===== src/rtl/group_uplink_arbiter.sv =====
// group_uplink_arbiter
//   Shares one router injection port among NUM_REQ network interfaces of a
//   leaf group. Round-robin arbitration, null-header (all-zero routing
//   header) flits are dropped and counted, accepted flits are presented to
//   the router through a single registered output stage (1 flit/cycle).
//
//   Optional build macro: ARB_BURST_EN -- lets one requester keep the grant
//   for up to BURST_LEN consecutive flits while it stays valid.
//
// Ports
//   clk         clock
//   reset       synchronous, active-high reset
//   req_data    NUM_REQ flits, requester i at [i*DATA_W +: DATA_W]
//   req_valid   per-requester flit valid
//   req_ready   per-requester accept (one-hot or zero, combinational)
//   out_data    registered flit to router
//   out_valid   registered flit valid
//   out_ready   router accepts flit
//   drop_count  saturating count of dropped null-header flits
//   last_grant  index of the most recently accepted requester
module group_uplink_arbiter #(
  parameter int unsigned NUM_REQ   = 4,
  parameter int unsigned DATA_W    = 16,
  parameter int unsigned HEADER_W  = 6,
  parameter int unsigned BURST_LEN = 4
) (
  input  logic                      clk,
  input  logic                      reset,
  input  logic [NUM_REQ*DATA_W-1:0] req_data,
  input  logic [NUM_REQ-1:0]        req_valid,
  output logic [NUM_REQ-1:0]        req_ready,
  output logic [DATA_W-1:0]         out_data,
  output logic                      out_valid,
  input  logic                      out_ready,
  output logic [7:0]                drop_count,
  output logic [2:0]                last_grant
);

  localparam int unsigned PTR_W = $clog2(NUM_REQ);
  localparam int unsigned GNT_W = 3;
  localparam int unsigned CNT_W = 8;
  // A misconfigured instance never grants rather than misbehaving silently.
  localparam bit CFG_OK = (NUM_REQ >= 2) && (NUM_REQ <= 8) && (BURST_LEN >= 1);

  typedef enum logic {
    ST_EMPTY = 1'b0,
    ST_FULL  = 1'b1
  } state_e;

  state_e              state_q, state_d;
  logic [DATA_W-1:0]   out_data_q, out_data_d;
  logic                out_valid_q, out_valid_d;
  logic [CNT_W-1:0]    drop_q, drop_d;
  logic [GNT_W-1:0]    last_grant_q, last_grant_d;
  logic [PTR_W-1:0]    rr_ptr_q, rr_ptr_d;

  logic                found;
  logic [PTR_W-1:0]    win;
  logic [DATA_W-1:0]   win_data;
  int unsigned         scan_idx;
  logic                can_accept;
  logic                xfer;
  logic                hdr_null;

`ifdef ARB_BURST_EN
  localparam int unsigned BURST_W = $clog2(BURST_LEN + 1);
  logic [BURST_W-1:0]  burst_q, burst_d;
  logic [BURST_W-1:0]  burst_inc;
`endif

  function automatic logic [PTR_W-1:0] inc_ptr(input logic [PTR_W-1:0] p);
    return (32'(p) == NUM_REQ - 1) ? '0 : p + PTR_W'(1);
  endfunction

  // Round-robin scan starting at rr_ptr; first valid requester wins.
  always_comb begin
    found    = 1'b0;
    win      = '0;
    win_data = '0;
    scan_idx = 0;
    for (int unsigned k = 0; k < NUM_REQ; k++) begin
      scan_idx = (32'(rr_ptr_q) + k) % NUM_REQ;
      if (!found && req_valid[scan_idx]) begin
        found    = 1'b1;
        win      = PTR_W'(scan_idx);
        win_data = req_data[scan_idx*DATA_W +: DATA_W];
      end
    end
  end

  // Output stage frees up either when empty or when drained this cycle.
  assign can_accept = (state_q == ST_EMPTY) | (out_valid_q & out_ready);
  assign xfer       = found & can_accept & ~reset & CFG_OK;
  assign hdr_null   = (win_data[DATA_W-1 -: HEADER_W] == '0);

  always_comb begin
    req_ready = '0;
    if (xfer) req_ready[win] = 1'b1;
  end

  // Next-state / output-register logic.
  always_comb begin
    state_d      = state_q;
    out_data_d   = out_data_q;
    out_valid_d  = out_valid_q;
    drop_d       = drop_q;
    last_grant_d = last_grant_q;
    rr_ptr_d     = rr_ptr_q;
`ifdef ARB_BURST_EN
    burst_d      = burst_q;
    burst_inc    = ((win == rr_ptr_q) ? burst_q : '0) + BURST_W'(1);
`endif

    case (state_q)
      ST_EMPTY: ;
      ST_FULL: begin
        if (out_ready) begin
          state_d     = ST_EMPTY;
          out_valid_d = 1'b0;
        end
      end
      default: state_d = ST_EMPTY;
    endcase

    if (xfer) begin
      last_grant_d = GNT_W'(win);
`ifdef ARB_BURST_EN
      // Stay on the winner until its burst is used up; a new owner starts fresh.
      if (32'(burst_inc) >= BURST_LEN) begin
        rr_ptr_d = inc_ptr(win);
        burst_d  = '0;
      end else begin
        rr_ptr_d = win;
        burst_d  = burst_inc;
      end
`else
      rr_ptr_d = inc_ptr(win);
`endif
      if (!hdr_null) begin
        out_data_d  = win_data;
        out_valid_d = 1'b1;
        state_d     = ST_FULL;
      end else if (drop_q != '1) begin
        drop_d = drop_q + CNT_W'(1);
      end
    end
`ifdef ARB_BURST_EN
    // Burst owner went idle: hand the pointer on.
    else if (burst_q != '0 && !req_valid[rr_ptr_q]) begin
      rr_ptr_d = inc_ptr(rr_ptr_q);
      burst_d  = '0;
    end
`endif
  end

  always_ff @(posedge clk) begin
    if (reset) begin
      state_q      <= ST_EMPTY;
      out_data_q   <= '0;
      out_valid_q  <= 1'b0;
      drop_q       <= '0;
      last_grant_q <= '0;
      rr_ptr_q     <= '0;
`ifdef ARB_BURST_EN
      burst_q      <= '0;
`endif
    end else begin
      state_q      <= state_d;
      out_data_q   <= out_data_d;
      out_valid_q  <= out_valid_d;
      drop_q       <= drop_d;
      last_grant_q <= last_grant_d;
      rr_ptr_q     <= rr_ptr_d;
`ifdef ARB_BURST_EN
      burst_q      <= burst_d;
`endif
    end
  end

  assign out_data   = out_data_q;
  assign out_valid  = out_valid_q;
  assign drop_count = drop_q;
  assign last_grant = last_grant_q;

endmodule


===== config.mk =====
export PLATFORM = ihp-sg13g2
export DESIGN_NAME = group_uplink_arbiter
export DESIGN_NICKNAME = d
export VERILOG_FILES = /design/src/rtl/group_uplink_arbiter.sv
export SDC_FILE = /design/constraint.sdc
export NUM_CORES = 1
export LEC_CHECK = 0
export ABC_AREA = 1
export ABC_CLOCK_PERIOD_IN_PS = 1800
export BUFFER_PORTS_ARGS = -buffer_cell sg13g2_buf_2
export CORE_ASPECT_RATIO = 0.7
export CORE_MARGIN = 20
export CORE_UTILIZATION = 30
export CTS_CLUSTER_SIZE = 4
export DETAILED_ROUTE_END_ITERATION = 12
export PLACE_DENSITY_LB_ADDON = 0.08
export REMOVE_ABC_BUFFERS = 1
export SLEW_MARGIN = 20
export SYNTH_ARGS = -nofsm -noshare
export SYNTH_HDL_FRONTEND = slang
export SYNTH_SLANG_ARGS = --single-unit
export TNS_END_PERCENT = 20

===== constraint.sdc =====
create_clock -name clk -period 1.8 [get_ports clk]
set_input_delay 0.36 -clock clk [delete_from_list [all_inputs] [get_ports clk]]
set_output_delay 0.36 -clock clk [all_outputs]
set_load 0.02 [all_outputs]

# Yosys cells after proc, flatten, opt, wreduce, memory -nomap -nowiden
# Cells that the tools add are included.
dict set report totals {
  register_bits 30
  inputBits 71
}
dict set report classes {
  bitwise 7
  n_shift 4
  mux 32
  eq_ne 2
  n_lt_le_gt_ge 6
  add_sub_neg 5
  reduce_logical 10
}
# operator n
set op_table {}
lappend op_table {{64-bit by 7-bit indexed part select with 16-bit output} 4}
lappend op_table {{16-bit two-way mux} 4}
lappend op_table {{1-bit two-way mux} 17}
lappend op_table {{2-bit by 3-bit less-than comparator with 1-bit output (second input constant)} 5}
lappend op_table {{2-bit two-way mux} 5}
lappend op_table {{8-bit by 1-bit adder with 8-bit output (second input constant)} 1}
lappend op_table {{1-bit binary-select mux with 2-bit select} 4}
lappend op_table {{8-bit != test (second input constant)} 1}
lappend op_table {{6-bit zero test} 1}
lappend op_table {{2-bit by 1-bit adder with 2-bit output (second input constant)} 2}
lappend op_table {{2-bit adder (second input constant)} 2}
lappend op_table {{1-bit logical AND} 4}
lappend op_table {{4-bit two-way mux} 1}
lappend op_table {{1-bit bitwise AND} 3}
lappend op_table {{1-bit zero test} 3}
lappend op_table {{1-bit inverter} 3}
lappend op_table {{3-bit AND reduction} 1}
lappend op_table {{1-bit demux with 2-bit select} 1}
lappend op_table {{2-bit equality test (second input constant)} 1}
lappend op_table {{2-bit by 1-bit greater-or-equal comparator with 1-bit output (second input constant)} 1}
lappend op_table {{2-bit AND reduction} 1}
lappend op_table {{1-bit bitwise OR} 1}

# Longest topological paths before layout
dict set report depth {
  ltp_word 17
  mapped_depth 21
}

# Worst setup path after synthesis
# OpenSTA, ideal clock, no wires.
dict set report synth_path {
  path_type {input-to-reg}
  from {in req_valid[1]}
  to {reg out_data_q[0] (netlist: out_data[0])}
  t_arrival_ns 1.633
  stages 19
  required_ns 1.682
  slack_ns 0.049
  setup_time_ns 0.118
  cell_sequence {nand2_1 nand2_1 nand2_1 and2_1 buf_4 nand2_2 nand2_2 inv_1 nor2_1 nor2_1 nand3_1 nor2_2 nand3_1 buf_4 nand2_2 inv_4 buf_8 nor2_2 nor2_1}
}
dict set report synth_via {
  elab_chain_cells 15
  elab_cells_between_ends 27
  classes_between {mux (16); bitwise (3); reduce/logical (8)}
}
# item line
set synth_rtl {}
lappend synth_rtl {{start, declared} 30} ;# input logic [NUM_REQ-1:0] req_valid,
lappend synth_rtl {{1-bit binary-select mux with 2-bit select} 83} ;# if (!found && req_valid[scan_idx]) begin
lappend synth_rtl {{1-bit two-way mux (not written as such)} 83}
lappend synth_rtl {{1-bit two-way mux} 83}
lappend synth_rtl {{1-bit zero test} 83}
lappend synth_rtl {{1-bit logical AND} 83}
lappend synth_rtl {{1-bit two-way mux} 83}
lappend synth_rtl {{1-bit zero test} 83}
lappend synth_rtl {{1-bit logical AND} 83}
lappend synth_rtl {{1-bit two-way mux} 83}
lappend synth_rtl {{1-bit zero test} 83}
lappend synth_rtl {{1-bit logical AND} 83}
lappend synth_rtl {{16-bit two-way mux or 1-bit two-way mux (tied branches)} 83}
lappend synth_rtl {{6-bit zero test or 1-bit bitwise AND (tied branches)} {94, 93}}
lappend synth_rtl {{1-bit inverter (no source line) or 1-bit bitwise AND (tied branches)} -}
lappend synth_rtl {{2-bit AND reduction (no source line)} -}
lappend synth_rtl {{end signal, assigned} 169} ;# out_data_q <= out_data_d;
lappend synth_rtl {{end, declared} 51} ;# logic [DATA_W-1:0] out_data_q, out_data_d;
# Parallel ways exist; a longest one is shown, timed or not. The select of a mux whose other input is x is not followed.
# A chain may end at the register's enable or synchronous reset.

# Final worst setup path
dict set report layout_path {
  from {reg rr_ptr_q[0]}
  to {out req_ready[0]}
}
dict set report layout_via {
  elab_chain_cells 17
  elab_cells_between_ends 33
  classes_between {add/sub (3); order compare (2); mux (19); bitwise (2); reduce/logical (7)}
}
# item line
set layout_rtl {}
lappend layout_rtl {{start, declared} 55} ;# logic [PTR_W-1:0] rr_ptr_q, rr_ptr_d;
lappend layout_rtl {{start signal, assigned} 173} ;# rr_ptr_q <= rr_ptr_d;
lappend layout_rtl {{parallel branches: the longest is 16 deep, another holds 2-bit by 3-bit less-than comparator with 1-bit output} -}
lappend layout_rtl {{4-bit two-way mux *} 98} ;# if (xfer) req_ready[win] = 1'b1;
lappend layout_rtl {{end, declared} 31} ;# output logic [NUM_REQ-1:0] req_ready,
# Mark *: on every way between the ends. The select of a mux whose other input is x is not followed.

==> results.py <==
metrics = {
    "timing": {
        "slew_headroom_pct": 91.5,
        "maxSlewViolCount": 0,
        "skew_ns": 0.00247,
        "period_needed_ns": 1.89,
        "setup_viol": 26,
        "worst_slack_ns": -0.0871,
        "drv_fanout": 0,
        "fmax_mhz": 530,
        "hold_viol": 0,
        "rsz0062_at_grt": "true",
        "worst_slew_pin_slew_ns": 0.213,
        "fin_crit_sh_pct": 105,
    },
    "power": {
        "share_comb_of_total_power_pct": 62.7,
        "p_sw_share_pct": 40.2,
        "p_int_w": 0.00301,
        "powerDensity_nw_per_um2": 647,
        "p_leak_nw": 640,
        "clock_power_share_pct": 11.2,
        "ir_worst_vdd_mv": 13.6,
        "p_switching_w": 0.00203,
        "p_seq_share_pct": 26.1,
    },
    "place": {
        "place_area_um2": 7120,
        "io_buffers": 101,
        "place.gp.congestion": 0.568,
        "dp_hpwl_um": 13100,
        "placed_cells": 701,
    },
    "worst_setup_path": {
        "cp-start-kind": "flip-flop",
        "cp_max_fo": 8,
        "crit_type": "flip-flop to output port",
        "crit_arrival_ns": 1.53,
        "cp.required_ns": 1.44,
        "end_kind": "output port",
    },
    "route": {
        "wl_um": 15800,
        "viasPerCell": 5.05,
        "metal2Wirelength_um": 8030,
        "wl_metal3_um": 7360,
        "ant_nets": 0,
        "via_count": 3765,
        "drtIter0Drc": 164,
        "remaining_drc_errors": 0,
        "avgRoutedWirePerCell_um": 21.1,
        "drt_pre_antenna_iters": 4,
        "dr_wl_metal4_um": 367,
    },
    "layout": {
        "n_antenna_cell": 0,
        "fin_util_pct": 44.2,
        "fin_cells": 746,
        "nNetsFinal": 817,
        "layout-drive-gt1-share_pct": 25.9,
        "area_growth_pct": 43.8,
        "fin_area_um2": 7780,
    },
    "floorplan": {
        "die_h_um": 152,
        "die_w_um": 200,
        "taps": 0,
        "die_area_um2": 30500,
        "ios": 103,
        "rows": 29,
        "core-area_um2": 17600,
        "start_util_pct": 30.8,
    },
    "synthesis": {
        "synth_top_flop_cell": "dfrbpq_1",
        "synth.distinct_cells": 29,
        "syn_inst": 500,
        "yosysMostFrequentCell": "nand2_1",
        "yosysTopAreaCell": "dfrbpq_1",
        "ys_top_cells_by_count": "nand2_1 (112), nor2_1 (81), a21oi_1 (45)",
        "synth-warning-count": 1,
        "syn_area_um2": 5410,
        "synth_top_area_share_pct": 27.2,
        "ys_ff_latch": 30,
        "synthTopCellsByArea": "dfrbpq_1 (27%), nand2_1 (15%), nor2_1 (11%)",
        "syn_avg_cell_area_um2": 10.8,
        "ys_seq_area_share_pct": 27.2,
    },
    "global_route": {
        "grt_max_degree": 9,
        "antenna_found_initial": 0,
        "grt_use_total_pct": 6.91,
        "grt_pass1_vias": 3891,
        "globalRouteOverflowTotal": 0,
        "grt_pass1_wl_um": 24700,
    },
    "clock_tree": {
        "cts_tree": "done",
        "clk_latency_ns": 0.17,
        "cts.sinks": 30,
        "hold_buffers": 0,
        "htree_levels": 3,
        "path_clk_slew_ns": 0.02,
        "cts_buffer_depth": 2,
        "cts_buffers": 9,
        "cts_root_buf": "buf_8",
    },
    "outcome": {
        "violations": "negative setup slack",
        "status": "finished, violations left",
    },
    "worst_hold_path": {
        "hp-class": "flip-flop to flip-flop",
    },
    "flow_run": {
        "drv_cap": 0,
    },
}
flip-flops by register name, summed over array words and instances, names as in the netlist:
register	count
out_valid	1
last_grant	2
state_q	1
drop_count	8
out_data	16
rr_ptr_q	2
layout by cell type (no fill, tap or decap), types with 17 or more instances in the layout:
cell type and instances:
nand2_2 18, inv_1 37, nor2_1 72, nand2_1 102
buf_8 20, nand3_1 29, nor2b_1 17, buf_1 106
buf_2 116, a22oi_1 21, nand2b_1 19, tiehi 30
o21ai_1 18, dfrbpq_1 29, a21oi_1 45, nor2_2 22
worst max-delay path, cell delays in order (launching register included):
cell	delay (ns)
dfrbpq_2	0.22
buf_8	0.10
xnor2_1	0.15
nand2_2	0.11
nand2_2	0.07
nor2b_2	0.06
nand3_1	0.05
nand2_2	0.13
buf_1	0.11
nor2_2	0.07
inv_2	0.04
buf_1	0.09
nor2_2	0.06
buf_2	0.11
path summary, 6_finish.rpt:
| check | startpoint | to | slack [ns] | cells past startpoint |
|---|---|---|---|---|
| max reg2reg | rr_ptr_q[0]$_SDFFE_PP0P_ | out_data[15]$_SDFFE_PP0P_ | -0.08 | 19 |
| max | rr_ptr_q[0]$_SDFFE_PP0P_ | req_ready[0] | -0.09 | 13 |
| min | drop_count[1]$_SDFFE_PP0P_ | drop_count[1]$_SDFFE_PP0P_ | 0.30 | 2 |
| min reg2reg | drop_count[1]$_SDFFE_PP0P_ | drop_count[1]$_SDFFE_PP0P_ | 0.30 | 2 |
metrics by stage:
stage / total power, W / TNS (ns) / hold slack, ns / worst slack (ns)
2_1_floorplan: 0.00287 / -41.33 / 0.299 / -1.43
3_3_place_gp: 0.00409 / -3.76 / 0.297 / -0.177
3_5_place_dp: 0.00413 / -4.45 / 0.296 / -0.208
4_1_cts: 0.00498 / -0.145 / 0.305 / -0.0308
5_1_grt: 0.00548 / -6.00 / 0.321 / -0.245
6_report: 0.00503 / -1.08 / 0.304 / -0.0871
area by class of cell:
cell class | count | area (um2)
Fill cell | 1202 | 9800
Multi-Input combinational cell | 397 | 3480
Timing Repair Buffer | 238 | 2150
Sequential cell | 30 | 1470
Inverter | 39 | 227
Tie cell | 31 | 225
Clock buffer | 9 | 212
Clock inverter | 2 | 10.9
kinds of logic after synthesis:
logic type	synth area share [%]
compound gates	15.0
xor+xnor	1.34
buf+inv	9.86
flops	27.2
other cells	0.268
simple gates	46.3
layer usage:
metal | up-vias | GRT usage [%] | share of wire (%)
Metal5 | - | 0 | 0
Metal4 | 0 | 0.115 | 2.3
Metal3 | 70 | 11.7 | 47
Metal2 | 1602 | 16.3 | 51
Metal1 | 2093 | - | -
power by group through the flow:
stage | clock, W | combinational, W | sequential (W)
after floorplan | 0 | 0.00139 | 0.00147
after global placement | 0 | 0.00276 | 0.00133
after detailed placement | 0 | 0.00281 | 0.00133
after CTS | 0.000581 | 0.00308 | 0.00132
after global routing | 0.000616 | 0.00353 | 0.00134
final | 0.000561 | 0.00316 | 0.00131
timing repair:
action,CTS,global route
gates resized for setup,28,13
endpoints found under the setup margin,29,31
pin swaps,20,15
setup buffers,30,6
(Power assumes the default switching activity.)
